===== src/rtl/branch_control_unit.sv =====
// branch_control_unit
//   Program counter, registered condition flags and a small hardware return
//   stack for the CPU decoder. Conditional jumps, calls and returns resolve on
//   the execute strobe. The PC advances on the fetch (increment) strobe. The
//   first fetch increment after a taken control transfer is swallowed, so the
//   fetch that follows starts at the new target.
//
// Ports
//   clock        rising-edge system clock
//   clear        asynchronous, active-high reset
//   increment    fetch strobe: pc <= pc+1 (unless a transfer or pending skip)
//   execute      qualifies branch/call/ret in the same cycle
//   branch/call/ret  control op request, priority ret > call > branch
//   cond         condition select, evaluated on the registered flags
//   target       jump/call destination
//   flags_we     load {neg_in, carry_in, zero_in} on this edge
//   pc           current program counter (registered only)
//   taken        one-cycle pulse: a transfer was taken on the last edge
//   flags        {neg, carry, zero}
//   stack_level  return-stack occupancy
//   stack_ovf/stack_unf  sticky error flags, cleared only by clear
//
// Strobe semantics: increment and execute are single-cycle level strobes that
// are sampled on every rising edge. There is no back-pressure, so every strobe
// seen on an edge is acted on during that edge.
module branch_control_unit #(
  parameter int ADDR_W      = 8,
  parameter int STACK_DEPTH = 4,
  localparam int LVL_W      = $clog2(STACK_DEPTH + 1)
) (
  input  logic              clock,
  input  logic              clear,
  input  logic              increment,
  input  logic              execute,
  input  logic              branch,
  input  logic              call,
  input  logic              ret,
  input  logic [2:0]        cond,
  input  logic [ADDR_W-1:0] target,
  input  logic              flags_we,
  input  logic              zero_in,
  input  logic              carry_in,
  input  logic              neg_in,
  output logic [ADDR_W-1:0] pc,
  output logic              taken,
  output logic [2:0]        flags,
  output logic [LVL_W-1:0]  stack_level,
  output logic              stack_ovf,
  output logic              stack_unf
);

  localparam int IDX_W = (STACK_DEPTH > 1) ? $clog2(STACK_DEPTH) : 1;

  logic [ADDR_W-1:0] stack_mem [STACK_DEPTH];
  logic              pending_skip;
  logic              cond_ok;
  logic              do_ret, do_call, do_branch;
  logic              ret_take, ret_unf, call_take, call_ovf, branch_take;
  logic              xfer;
  logic [IDX_W-1:0]  push_idx, pop_idx;
  logic [ADDR_W-1:0] pc_inc;
  logic [ADDR_W-1:0] pc_next;

  // The condition is evaluated on the registered flags, so a flags_we in the
  // same cycle does not affect it.
  always_comb begin
    cond_ok = 1'b0;
    case (cond)
      3'b000: cond_ok = 1'b1;
      3'b001: cond_ok = flags[0];
      3'b010: cond_ok = ~flags[0];
      3'b011: cond_ok = flags[1];
      3'b100: cond_ok = ~flags[1];
      3'b101: cond_ok = flags[2];
      3'b110: cond_ok = ~flags[2];
      default: cond_ok = 1'b0;
    endcase
  end

  // A higher-priority request masks the lower ones even when its own
  // condition is false.
  assign do_ret    = execute & ret;
  assign do_call   = execute & call & ~ret;
  assign do_branch = execute & branch & ~ret & ~call;

  assign ret_take    = do_ret & cond_ok & (stack_level != '0);
  assign ret_unf     = do_ret & cond_ok & (stack_level == '0);
  assign call_take   = do_call & cond_ok & (stack_level < LVL_W'(STACK_DEPTH));
  assign call_ovf    = do_call & cond_ok & (stack_level == LVL_W'(STACK_DEPTH));
  assign branch_take = do_branch & cond_ok;
  assign xfer        = ret_take | call_take | branch_take;

  assign push_idx = IDX_W'(stack_level);
  assign pop_idx  = IDX_W'(stack_level - LVL_W'(1));
  assign pc_inc   = pc + ADDR_W'(1);

  // A taken transfer wins over the fetch increment. A pending skip swallows
  // exactly one increment strobe.
  always_comb begin
    pc_next = pc;
    if (ret_take) begin
      pc_next = stack_mem[pop_idx];
    end else if (call_take || branch_take) begin
      pc_next = target;
    end else if (increment && !pending_skip) begin
      pc_next = pc_inc;
    end
  end

  always_ff @(posedge clock or posedge clear) begin
    if (clear) begin
      pc           <= '0;
      flags        <= '0;
      taken        <= 1'b0;
      stack_level  <= '0;
      stack_ovf    <= 1'b0;
      stack_unf    <= 1'b0;
      pending_skip <= 1'b0;
    end else begin
      pc    <= pc_next;
      taken <= xfer;
      if (flags_we) begin
        flags <= {neg_in, carry_in, zero_in};
      end
      if (ret_take) begin
        stack_level <= stack_level - LVL_W'(1);
      end else if (call_take) begin
        stack_level <= stack_level + LVL_W'(1);
      end
      if (xfer) begin
        pending_skip <= 1'b1;
      end else if (increment) begin
        pending_skip <= 1'b0;
      end
      if (ret_unf) begin
        stack_unf <= 1'b1;
      end
      if (call_ovf) begin
        stack_ovf <= 1'b1;
      end
    end
  end

  // Stack contents carry no reset. Only occupancy matters after clear.
  always_ff @(posedge clock) begin
    if (call_take) begin
      stack_mem[push_idx] <= pc_inc;
    end
  end

endmodule


===== config.mk =====
export PLATFORM = ihp-sg13g2
export DESIGN_NAME = branch_control_unit
export DESIGN_NICKNAME = d
export VERILOG_FILES = /design/src/rtl/branch_control_unit.sv
export SDC_FILE = /design/constraint.sdc
export NUM_CORES = 1
export LEC_CHECK = 0
export BUFFER_PORTS_ARGS = -buffer_cell sg13g2_buf_2
export CORE_MARGIN = 20
export CORE_UTILIZATION = 61
export CTS_BUF_LIST = sg13g2_buf_8 sg13g2_buf_16
export DETAILED_ROUTE_END_ITERATION = 12
export GPL_TIMING_DRIVEN = 0
export MAX_ROUTING_LAYER = Metal4
export PLACE_DENSITY = 0.87
export SLEW_MARGIN = 10
export SYNTH_ARGS = -nofsm -noshare
export SYNTH_HDL_FRONTEND = slang
export SYNTH_SLANG_ARGS = --single-unit

===== constraint.sdc =====
create_clock -name clock -period 1.94 [get_ports clock]
set_input_delay 0.388 -clock clock [delete_from_list [all_inputs] [get_ports clock]]
set_output_delay 0.388 -clock clock [all_outputs]
set_load 0.01 [all_outputs]

Word-level counts from Yosys, hierarchy flattened:

Memories as Yosys holds them, arrays and structs flattened.
Cells that the tools add are included.

* flip-flop bits (word level): 18
* memory bits (writable): 32
* bits of input ports: 22
* output and inout port bits: 17
* memories kept: 1

* $add $sub $neg: 3
* magnitude comparators: 1
* eq/ne operators: 7
* multiplexer cells: 10
* bitwise gates (word level): 20
* reductions and logical operators: 9

Memory list
* stack_mem: words 4, width 8, rd ports 1, clocked after memory_dff 0, wr ports 1, line 54 `logic [ADDR_W-1:0] stack_mem [STACK_DEPTH];`

Operator list (number)
* $mux 8: 3
* $and 1x1->1: 13
* $eq 3x3->1 const B: 4
* $add 8x1->8 const B: 1
* $pmux 1 s7: 1
* $eq 3x2->1 const B: 2
* $logic_not 3->1: 2
* $mux 3: 2
* $reduce_bool 3->1: 2
* $not 1->1: 5
* $mux 1: 4
* $reduce_bool 2->1: 2
* $add 3x1->3 const B: 1
* $eq 3x1->1 const B: 1
* $lt 3x3->1 const B: 1
* $sub 3x1->3 const B: 1
* $or 1x1->1: 2
* $logic_and 1x1->1: 1
* $logic_not 1->1: 1
* $logic_or 1x1->1: 1

Depth between registers and ports, before layout:

Gate-level depths: netlist of run 1.

* depth after elaboration: 7
* depth in mapped cells: 9
* mapped depth without buffers: 6

Worst setup path before layout of run 1:

OpenSTA, ideal clock, no wires.

* path kind: input to register
* from: input port cond[1]
* to: register pc[0]
* setup time: 0.138 ns
* data arrival time: 1.167 ns
* setup slack: 0.635 ns
* cell stages on the path: 8
* buffers on the path: 3
* cells stage by stage: and2_1 a221oi_1 a21o_1 buf_8 a22oi_1 buf_4 buf_8 a221oi_1

* longest elaborated chain between the ends: 7

RTL lines
* start, declared: line 38 `input logic [2:0] cond,`
* $eq 3x3->1 (tied with other cells): line 68 `case (cond)`
* $pmux 1 s7 (*): line 68
* $and 1x1->1 (2 in series): line 88 `assign call_take = do_call & cond_ok & (stack_level < LVL_W'(STACK_DEPTH));`
* $logic_or 1x1->1: line 103 `end else if (call_take || branch_take) begin`
* $mux 8: line 103
* $mux 8: line 101 `if (ret_take) begin`
* end signal, assigned: line 120 `pc <= pc_next;`
* end, declared: line 44 `output logic [ADDR_W-1:0] pc,`

Mark *: on every way between the ends. The rest lies on a longest branch, timed or not.
A chain may end at the register's enable or synchronous reset.

Worst setup path in the final report of run 1:

* from: register stack_level[0]
* to: register pc[0]

* longest elaborated chain between the ends: 5

RTL lines
* start, declared: line 47 `output logic [LVL_W-1:0] stack_level,`
* start signal, assigned: line 126 `stack_level <= stack_level - LVL_W'(1);`
* start signal, assigned: line 128 `stack_level <= stack_level + LVL_W'(1);`
* parallel branches: the longest is 5 deep, another holds $mem_v2 4x8

Parallel ways; which one is timed is not known.

==> run metrics, run 1 <==
outcome completed; Final Non-Filler Cells 352; iteration count of the initial detailed-routing pass 4; largest net degree at the start of global routing 9; P per Cell Area 680 mW/mm²; chip width 127 µm; DRT iter0 DRCs 95; worst-path fanout max 8; Yosys warnings 1; combinational share of power 0.278; Cell Area, Synth 0.00460 mm²; Total GRT Usage 0.113; vias in the first global route 2280; CORE AREA 0.00719 mm²; Seq pwr share 0.559; crit path launch type flop; syn avg cell area 18.0 µm²; max_cap viols 0; RR Startpoint stack_level[0]$_DFFE_PP0P_; Hold Crit Start stack_mem[3][5]$_DFFE_PP_; WL Metal2 4500 µm; GP Congestion 0.578; FF-to-FF End pc[0]$_DFFE_PP0P_; TritonCTS Buffers 9; DR WL Metal3 3840 µm; clock buffer depth 2; Leak 140 nW; clk sink count 50; Layout Nets 370; Worst EP required 1.97 ns; IO Pins 39; Die Area 0.0161 mm²; post-synthesis cell type count 27; Well Taps 0; n_diodes 0; Reg clk slew, reported paths 0.03 ns; postcts setup bufs 0; Tmin final 1.58 ns; wire length on Metal4 707 µm; row count 22; net switching power figure 0.000976 W; Area Growth Syn to Fin 19.8%; Crit. End Element flop; Peak supply drop 5.39 mV; WHS Path Cells 2; DRC 0; Slew @ Worst Pin 0.362 ns; final antenna-violating net count 0; RSZ-0062 raised after global routing false; clock share of power 0.163; CTS Hold Bufs 0; Overflow after GRT 0; clk_skew 0.00376 ns; DR top layer Metal4; Hold Path End stack_mem[3][5]$_DFFE_PP_; effective utilization at floorplan 0.640; initial antenna violation count 0; Via Count 2153; CTS root buffer buf_8; hold_ws 0.283 ns; Worst-Skew Late Latency 0.17 ns; Via density 6.12; die height 127 µm; sequential fraction of the synthesis area 0.533; Pint 0.00276 W; max-fanout violation count 0; Critical Path AT 1.61 ns; HPWL Detailed 7090 µm; Hold Crit Class reg2reg; Resize count post-CTS 0; final max-slew violation count 0; Tcrit/Tclk final 0.816; CTS tree built; Peak Freq 632 MHz; Setup violations, final 0; routed wire length 9050 µm; dpl cells 337; switching share of power 0.261; critical setup path kind reg2reg; Synth Register Bits 50; port bufs 38; DR WL/cell 25.7 µm; setup_tns 0 ns; commonest cells after routing, fill and taps aside dfrbpq_1 (50), buf_2 (44), nand2_1 (43); first-pass GRT wire length 14600 µm; Gate Count Post-Synth 255; FF-to-FF path depth 8; Rel. slew slack 0.856; final hold vios 0; H-tree depth 3; ratio of cells with drive above 1 in the final layout 0.176; reg2reg setup slack 0.36 ns; commonest non-fill, non-tap cell in the layout dfrbpq_1
-- metrics by stage --
| stage | worst slack, ns | power (W) | area, µm² | util |
|---|---|---|---|---|
| floorplan | 0.635 | 0.00279 | 4820 | - |
| global placement | 0.464 | 0.00307 | 5170 | 0.719 |
| detailed placement | 0.229 | 0.00314 | 5260 | 0.732 |
| CTS | 0.373 | 0.00375 | 5500 | 0.766 |
| global route | 0.257 | 0.00392 | 5500 | 0.766 |
| finish | 0.357 | 0.00374 | 5500 | 0.766 |
-- area by class of cell --
type / count / area [µm²]
Sequential cell: 50 / 2450
Buffer: 16 / 212
Timing Repair Buffer: 51 / 439
Multi-Input combinational cell: 169 / 1820
Tie cell: 32 / 232
Clock buffer: 9 / 212
Fill cell: 309 / 1680
Clock inverter: 6 / 32.7
Inverter: 19 / 103
-- critical path, cell delays in order, from the launching register on --
cell and delay (ns):
dfrbpq_1 0.22, buf_2 0.13, buf_1 0.31, inv_1 0.12
a21o_1 0.14, nor2_2 0.09, buf_1 0.21, a21oi_1 0.08
a221oi_1 0.15
-- per-layer routing --
metal / vias up / global-route usage
Metal1: 1095 / -
Metal2: 967 / 0.214
Metal3: 91 / 0.121
Metal4: 0 / 0.00179
Metal5: - / -
-- logic make-up after synthesis --
logic type,synth area share
xor+xnor,0.0221
mux,0.0821
compound gates,0.158
flops,0.533
simple gates,0.135
other cells,0.00158
buf+inv,0.0687
-- registers in the layout, indices dropped and copies added, names as in the netlist --
name and cells:
flags 3, pc 8, pending_skip 1, stack_level 3, stack_mem 32, stack_ovf 1, stack_unf 1, taken 1
-- how the worst max path moves through the flow --
stage	start	end	cells past startpoint
3_3_place_gp	cond[1]	stack_mem[3][4]$_DFFE_PP_	9
3_5_place_dp	cond[1]	stack_mem[2][6]$_DFFE_PP_	10
4_1_cts	stack_level[0]$_DFFE_PP0P_	pc[0]$_DFFE_PP0P_	8
2_1_floorplan	cond[1]	pc[0]$_DFFE_PP0P_	8
5_1_grt	stack_level[0]$_DFFE_PP0P_	pc[0]$_DFFE_PP0P_	8
6_report	stack_level[0]$_DFFE_PP0P_	pc[0]$_DFFE_PP0P_	8
-- cells in the mapped netlist --
cell type  count  share of area
inv_1         19          0.023
tiehi          1         0.0016
nor3_1         2         0.0039
a21o_1         3         0.0083
a22oi_1       15          0.035
nand3_1        8          0.016
or2_1          1         0.0020
xor2_1         2         0.0063
and2_1         2         0.0039
nand2b_1       5         0.0099
buf_8          3          0.015
a221oi_1       3         0.0095
buf_1          2         0.0032
mux4_1         8          0.066
nand4_1        3         0.0071
nor2_2         1         0.0024
a21oi_1       15          0.030
xnor2_1        5          0.016
dfrbpq_1      50           0.53
buf_2          6          0.012
nor2b_1        3         0.0059
and4_1         2         0.0063
buf_4          5          0.016
nand2_1       43          0.068
o21ai_1       38          0.075
mux2_1         4          0.016
nor2_1         6         0.0095
-- power by group through the flow --
stage          sequential, W  combinational [W]  clock (W)
6_report             0.00209            0.00104   0.000609
5_1_grt              0.00212            0.00114   0.000660
4_1_cts              0.00209            0.00104   0.000619
3_5_place_dp         0.00210            0.00104          0
3_3_place_gp         0.00209           0.000978          0
2_1_floorplan        0.00208           0.000712          0
Note: power is estimated with default switching activity, not from simulation.
==> run 2, diff against run 1 <==
--- a/config.mk
+++ b/config.mk
@@ -5,14 +5,15 @@
 export SDC_FILE = /design/constraint.sdc
 export NUM_CORES = 1
 export LEC_CHECK = 0
+export ABC_AREA = 1
 export BUFFER_PORTS_ARGS = -buffer_cell sg13g2_buf_2
 export CORE_MARGIN = 20
-export CORE_UTILIZATION = 61
+export CORE_UTILIZATION = 57
 export CTS_BUF_LIST = sg13g2_buf_8 sg13g2_buf_16
 export DETAILED_ROUTE_END_ITERATION = 12
 export GPL_TIMING_DRIVEN = 0
 export MAX_ROUTING_LAYER = Metal4
-export PLACE_DENSITY = 0.87
+export PLACE_DENSITY = 0.81
 export SLEW_MARGIN = 10
 export SYNTH_ARGS = -nofsm -noshare
 export SYNTH_HDL_FRONTEND = slang
==> constraint.sdc (replaced) <==
create_clock -name clock -period 1.55 [get_ports clock]
set_input_delay 0.31 -clock clock [delete_from_list [all_inputs] [get_ports clock]]
set_output_delay 0.31 -clock clock [all_outputs]
set_load 0.01 [all_outputs]
==> run 2 against run 1 <==
Net effect:
- sequential cell count unchanged
- register-to-register slack worse by 0.26 ns
- critical path depth up 3
- largest power group unchanged
- die area up 5.4%
- global-route usage about the same
==> run metrics, run 2 <==
effective utilization at floorplan 0.594 (-0.0454); DRC 0 (unchanged); Peak Freq 684 MHz; GP Congestion 0.656 (+14%); Total GRT Usage 0.113 (-0.000158); final design utilization 0.743 (-0.0231); commonest cells in the netlist nand2_1 (52), dfrbpq_1 (50), nand3_1 (25); Via Count 2444 (+14%); crit path launch type input pin; final antenna-violating net count 0 (unchanged); worst-path fanout max 8 (unchanged); post-synthesis cell type count 28 (+3.7%); CTS tree built; DR WL/cell 24.6 µm (-4.2%); clock buffer depth 2 (unchanged); reg2reg setup slack 0.10 ns (-0.26 ns); multi-input logic area 0.00191 mm² (+4.6%); post-synth top area share 0.528 (-0.00478); vias in the first global route 2479 (+8.7%); top_reg_cell synth dfrbpq_1; Critical Path AT 1.52 ns (-0.09 ns); max_cap viols 0 (unchanged); outcome completed; chip width 130 µm (+2.7%); Rel. slew slack 0.889 (+0.0329); Overflow after GRT 0 (unchanged); IO Pins 39 (unchanged); GR Layer Usage Metal4 0.00138 (-0.000411); Cell Area, Synth 0.00464 mm² (+0.91%); Crit. End Element flop; DRT iter0 DRCs 207 (+120%); dpl cells 375 (+11%); Largest Register stack_mem; most common cell in the synthesized netlist nand2_1; max-fanout violation count 0 (unchanged); CP Cell Sequence buf_2, inv_2, o21ai_1, nand2_1, a21oi_2, nand4_1, buf_4, buf_4, nor2_2, buf_2, mux2_1; clk_skew 0.00294 ns (-0.000816 ns); Layout Nets 427 (+15%); Reg area 0.00245 mm² (about the same); Gate Count Post-Synth 288 (+13%); Final Non-Filler Cells 409 (+16%); grt peak-use layer Metal2; final hold vios 0 (unchanged); slowest cell delay on critical path 0.17 ns (-0.14 ns); Synth Register Bits 50 (unchanged); routing usage on Metal3 0.131 (+0.00962); setup_tns 0 ns (unchanged); fin area 0.00580 mm² (+5.3%); final max-slew violation count 0 (unchanged); Worst-Skew Late Latency 0.17 ns (about the same); commonest cells after routing, fill and taps aside nand2_1 (51), buf_2 (50), dfrbpq_1 (49); Hold Crit Class in2reg; CORE AREA 0.00780 mm² (+8.6%); RR Startpoint stack_level[0]$_DFFE_PP0P_; Setup violations, final 0 (unchanged); top flop regs stack_mem (32), pc (8); Area Growth Syn to Fin 25.0%; Yosys warnings 1 (unchanged); largest area contributor in the netlist dfrbpq_1; sequential fraction of the synthesis area 0.528 (-0.00478); Post-Place Cell Area 0.00534 mm² (+1.5%); syn avg cell area 16.1 µm² (-11%); FF-to-FF End pc[5]$_DFFE_PP0P_; fillers 361 (+17%); worst setup path end stack_mem[0][7]$_DFFE_PP_; largest net degree at the start of global routing 9 (unchanged); Reg clk slew, reported paths 0.03 ns (about the same); commonest non-fill, non-tap cell in the layout nand2_1; n_diodes 0 (unchanged); Tcrit/Tclk final 0.943; routed wire length 10100 µm (+11%); ratio of cells with drive above 1 in the final layout 0.218 (+0.0415); CTS root buffer buf_8; die height 130 µm (+2.7%); H-tree depth 3 (unchanged); clk sink count 50 (unchanged); CP max-delay cell mux2_1; iteration count of the initial detailed-routing pass 4 (unchanged); FF-to-FF path depth 11 (+3); Via density 5.98 (-2.3%); TritonCTS Buffers 9 (unchanged); first-pass GRT wire length 15500 µm (+6.0%); HPWL Detailed 7350 µm (+3.7%); Peak supply drop 7.23 mV (+34%); Metal2 track demand over resource 0.201 (-0.0131); largest cells by area after synthesis dfrbpq_1 (53%), nand2_1 (8.1%), nand3_1 (4.9%); port bufs 38 (unchanged); row count 23 (+4.5%); P per Cell Area 830 mW/mm² (+22%); Setup crit start cond[2]; Worst EP required 1.61 ns (-0.36 ns); Well Taps 0 (unchanged); Die Area 0.0170 mm² (+5.4%); Largest register FFs 32 (unchanged); Slew @ Worst Pin 0.279 ns (-0.0825 ns); Leak 162 nW (+16%); Tmin final 1.46 ns; initial antenna violation count 0 (unchanged); critical setup path kind in2reg
-- run 2: kinds of logic (layout without fill, tap and decap cells) --
kind of cell / Yosys count / after routing / synth area share
other cells: 1 / 32 / 0.00157
simple gates: 132 / 132 / 0.238
flops: 50 / 50 / 0.528
xor+xnor: 7 / 7 / 0.0219
compound gates: 58 / 58 / 0.122
buf+inv: 33 / 123 / 0.0607
mux: 7 / 7 / 0.0274
-- run 2: per-layer routing --
| layer | wire, µm | share of wire | vias up |
|---|---|---|---|
| Metal1 | - | - | 1220 |
| Metal2 | 4890 | 0.49 | 1090 |
| Metal3 | 4420 | 0.44 | 134 |
| Metal4 | 765 | 0.076 | 0 |
| Metal5 | 0 | 0 | - |
-- run 2: power breakdown --
part | switching, W | total [W] | internal, W
Combinational | 0.000766 | 0.00135 | 0.000588
Sequential | 0.000235 | 0.00270 | 0.00246
Clock | 0.000325 | 0.000764 | 0.000439
-- run 2: worst min-delay path by stage --
stage | slack, ns | start | end | cells past startpoint
CTS | 0.28 | increment | pending_skip$_DFFE_PP0P_ | 2
detailed placement | 0.28 | stack_mem[1][6]$_DFFE_PP_ | stack_mem[1][6]$_DFFE_PP_ | 2
global placement | 0.27 | stack_ovf$_DFFE_PP0P_ | stack_ovf$_DFFE_PP0P_ | 1
global route | 0.29 | increment | pending_skip$_DFFE_PP0P_ | 2
floorplan | 0.27 | stack_mem[1][4]$_DFFE_PP_ | stack_mem[1][4]$_DFFE_PP_ | 2
finish | 0.28 | increment | pending_skip$_DFFE_PP0P_ | 2
-- run 2: worst max-delay path, delay by kind of cell --
kind / cells / cell delay [ns]
buf+inv: 5 / 0.50
simple gates: 3 / 0.33
mux: 1 / 0.17
compound gates: 2 / 0.19
-- run 2: cell type report --
| type | instances | share of cell area |
|---|---|---|
| Buffer | 11 | 0.0272 |
| Clock buffer | 9 | 0.0366 |
| Sequential cell | 50 | 0.423 |
| Inverter | 22 | 0.0216 |
| Tie cell | 32 | 0.0401 |
| Multi-Input combinational cell | 204 | 0.329 |
| Clock inverter | 6 | 0.00563 |
| Timing Repair Buffer | 75 | 0.117 |
-- run 2: metrics by stage --
step           hold WS [ns]  worst slack [ns]  total power [W]
6_report              0.285            0.0886          0.00481
5_1_grt               0.287           -0.0184          0.00504
4_1_cts               0.275            0.0105          0.00476
3_5_place_dp          0.284            -0.474          0.00396
3_3_place_gp          0.271           -0.0334          0.00386
2_1_floorplan         0.268             0.228          0.00349
-- run 2: what timing repair did --
item | 4_1_cts | 5_1_grt
gates resized for setup | 6 | 14
hold buffers | 0 | 0
pin swaps | 4 | 7
endpoints found under the setup margin | 28 | 36
setup buffers | 10 | 9
==> run 3, diff against run 2 <==
--- a/config.mk
+++ b/config.mk
@@ -9,7 +9,6 @@
 export BUFFER_PORTS_ARGS = -buffer_cell sg13g2_buf_2
 export CORE_MARGIN = 20
 export CORE_UTILIZATION = 57
-export CTS_BUF_LIST = sg13g2_buf_8 sg13g2_buf_16
 export DETAILED_ROUTE_END_ITERATION = 12
 export GPL_TIMING_DRIVEN = 0
 export MAX_ROUTING_LAYER = Metal4
==> run 3 against run 2 <==
Net effect:
- routed wire length is 0.55% higher
- core utilization is essentially flat
- die area stayed put
- sequential power about the same
- total power decreased by 5.2%
- cell area about the same
- sequential cell count unchanged
- worst hold slack worse by 0.068 ns
- via count grew 0.20%
- final cell count increased by 1.5%
- combinational power hardly changed
- non-clock buffer count up 6
- largest power group unchanged
- highest routed layer unchanged
==> run metrics, run 3 (synthesized netlist as in run 2, its figures left out) <==
Peak Freq 670 MHz (-2.0%); port bufs 38 (unchanged); DR WL/cell 24.4 µm (-0.91%); commonest cells after routing, fill and taps aside nand2_1 (50), buf_2 (47), dfrbpq_1 (47); DP Worst Slack -0.474 ns (unchanged); row count 23 (unchanged); Reg area 0.00245 mm² (+0.15%); Largest Register stack_mem; Worst-Skew Late Latency 0.24 ns (+0.07 ns); max_cap viols 0 (unchanged); Via Count 2449 (+0.20%); top flop regs stack_mem (32), pc (8); Worst Setup Slack, final 0.0585 ns (-0.0302 ns); critical setup path kind reg2reg; n_diodes 0 (unchanged); effective utilization at floorplan 0.594 (unchanged); die height 130 µm (unchanged); HPWL Detailed 7350 µm (unchanged); Rel. slew slack 0.888 (-0.000937); Peak supply drop 8.05 mV (+11%); DRT iter0 DRCs 279 (+35%); Tmin final 1.49 ns (+0.0302 ns); Setup violations, final 0 (unchanged); final hold vios 0 (unchanged); Via density 5.90 (-1.2%); iteration count of the initial detailed-routing pass 4 (unchanged); Overflow after GRT 0 (unchanged); DRC 0 (unchanged); routed wire length 10100 µm (+0.55%); vias in the first global route 2471 (-0.32%); first-pass GRT wire length 15300 µm (-0.74%); dpl cells 375 (unchanged); Leak 159 nW (-1.6%); Largest register FFs 32 (unchanged); max-fanout violation count 0 (unchanged); commonest non-fill, non-tap cell in the layout nand2_1; Total GRT Usage 0.113 (-0.000412); final antenna-violating net count 0 (unchanged); Area Growth Syn to Fin 25.0% (about the same); net switching power figure 0.00129 W (-2.6%); clk sink count 50 (unchanged); Crit. End Element flop; CORE AREA 0.00780 mm² (unchanged); chip width 130 µm (unchanged); initial antenna violation count 0 (unchanged); P per Cell Area 787 mW/mm² (-5.2%); Hold Crit Class in2reg; multi-input logic area 0.00192 mm² (+0.76%); CTS Hold Bufs 0 (unchanged); Worst EP required 1.67 ns (+0.06 ns); clk_skew 0.00631 ns (+0.00337 ns); CTS tree built; RSZ-0062 raised after global routing true; clock share of power 0.114 (-0.045); worst-path fanout max 8 (unchanged); Layout Nets 433 (+1.4%); fillers 367 (+1.7%); Tcrit/Tclk final 0.962 (+0.0195); Seq pwr share 0.590 (+0.030); Well Taps 0 (unchanged); Final Non-Filler Cells 415 (+1.5%); Critical Path AT 1.62 ns (+0.10 ns); TritonCTS Buffers 9 (unchanged); final max-slew violation count 0 (unchanged); combinational share of power 0.296 (+0.015); clock buffer depth 2 (unchanged); CTS root buffer buf_4; hold_ws 0.217 ns (-0.0679 ns); H-tree depth 3 (unchanged); GP Congestion 0.656 (unchanged); Die Area 0.0170 mm² (unchanged); Reg clk slew, reported paths 0.05 ns (+0.02 ns); ratio of cells with drive above 1 in the final layout 0.227 (+0.00890); crit path launch type flop; largest net degree at the start of global routing 9 (unchanged); Pint 0.00327 W (-6.3%); Tot Pwr 0.00456 W (-5.2%); IO Pins 39 (unchanged); switching share of power 0.283 (+0.00770); outcome completed; Slew @ Worst Pin 0.282 ns (+0.00235 ns)
[run 3: changes by cell type in the layout (fill, tap and decap cells not counted)]
cell | before | now
nor2_1 | 23 | 21
nor2b_1 | 12 | 11
buf_1 | 24 | 31
buf_2 | 50 | 47
dfrbpq_1 | 49 | 47
nor2b_2 | 3 | 4
buf_4 | 8 | 18
buf_8 | 13 | 5
dfrbpq_2 | 1 | 3
nand2_1 | 51 | 50
nor2_2 | 4 | 6
nand2_2 | 5 | 6
[run 3: final timing paths]
kind	start	endpoint	slack, ns	cells past startpoint
max in group asynchronous	clear	flags[2]$_DFFE_PP0P_	0.83	4
setup reg to reg	flags[0]$_DFFE_PP0P_	stack_mem[0][7]$_DFFE_PP_	0.06	11
min in group asynchronous	clear	stack_unf$_DFFE_PP0P_	0.40	3
hold reg to reg	stack_mem[1][6]$_DFFE_PP_	stack_mem[1][6]$_DFFE_PP_	0.29	2
setup / recovery	flags[0]$_DFFE_PP0P_	stack_mem[0][7]$_DFFE_PP_	0.06	11
hold / removal	increment	pending_skip$_DFFE_PP0P_	0.22	2
[run 3: metrics by stage]
stage | instance area (µm²) | util | setup TNS, ns
2_1_floorplan | 4860 | - | 0
3_3_place_gp | 5210 | 0.667 | -0.285
3_5_place_dp | 5340 | 0.684 | -9.15
4_1_cts | 5600 | 0.717 | 0
5_1_grt | 5800 | 0.743 | -1.00
6_report | 5800 | 0.743 | 0
[run 3: final cells by class]
| cell class | instances | share of cell area |
|---|---|---|
| Sequential cell | 50 | 0.423 |
| Clock inverter | 6 | 0.00563 |
| Inverter | 22 | 0.0216 |
| Multi-Input combinational cell | 204 | 0.331 |
| Tie cell | 32 | 0.0401 |
| Clock buffer | 9 | 0.0225 |
| Buffer | 11 | 0.0297 |
| Timing Repair Buffer | 81 | 0.126 |
[run 3: worst max-delay path: stages (launching register included)]
cell and delay [ns]:
dfrbpq_2 0.21, nor2_2 0.06, nor2_1 0.04, nor2_2 0.05, nand2_2 0.05, a21oi_2 0.11
nand4_1 0.17, buf_4 0.13, buf_4 0.10, nor2_2 0.11, buf_2 0.16, mux2_1 0.18
[run 3: power by group through the flow]
stage	clock, W	sequential (W)	combinational [W]
after floorplan	0	0.00268	0.000810
after global placement	0	0.00269	0.00117
after detailed placement	0	0.00271	0.00126
after CTS	0.000530	0.00269	0.00129
after global routing	0.000574	0.00272	0.00149
final	0.000521	0.00269	0.00135
[run 3: repair_timing]
item	CTS	global route
pin swaps	3	8
endpoints found under the setup margin	28	38
resized for setup	7	21
setup buffers	9	16
[run 3: routing by layer]
layer   up-vias  wire length (µm)  track usage
Metal1     1228                 -            -
Metal4        0               701            0
Metal2     1115              4940        0.200
Metal3      106              4500        0.132
Metal5        -                 0            -
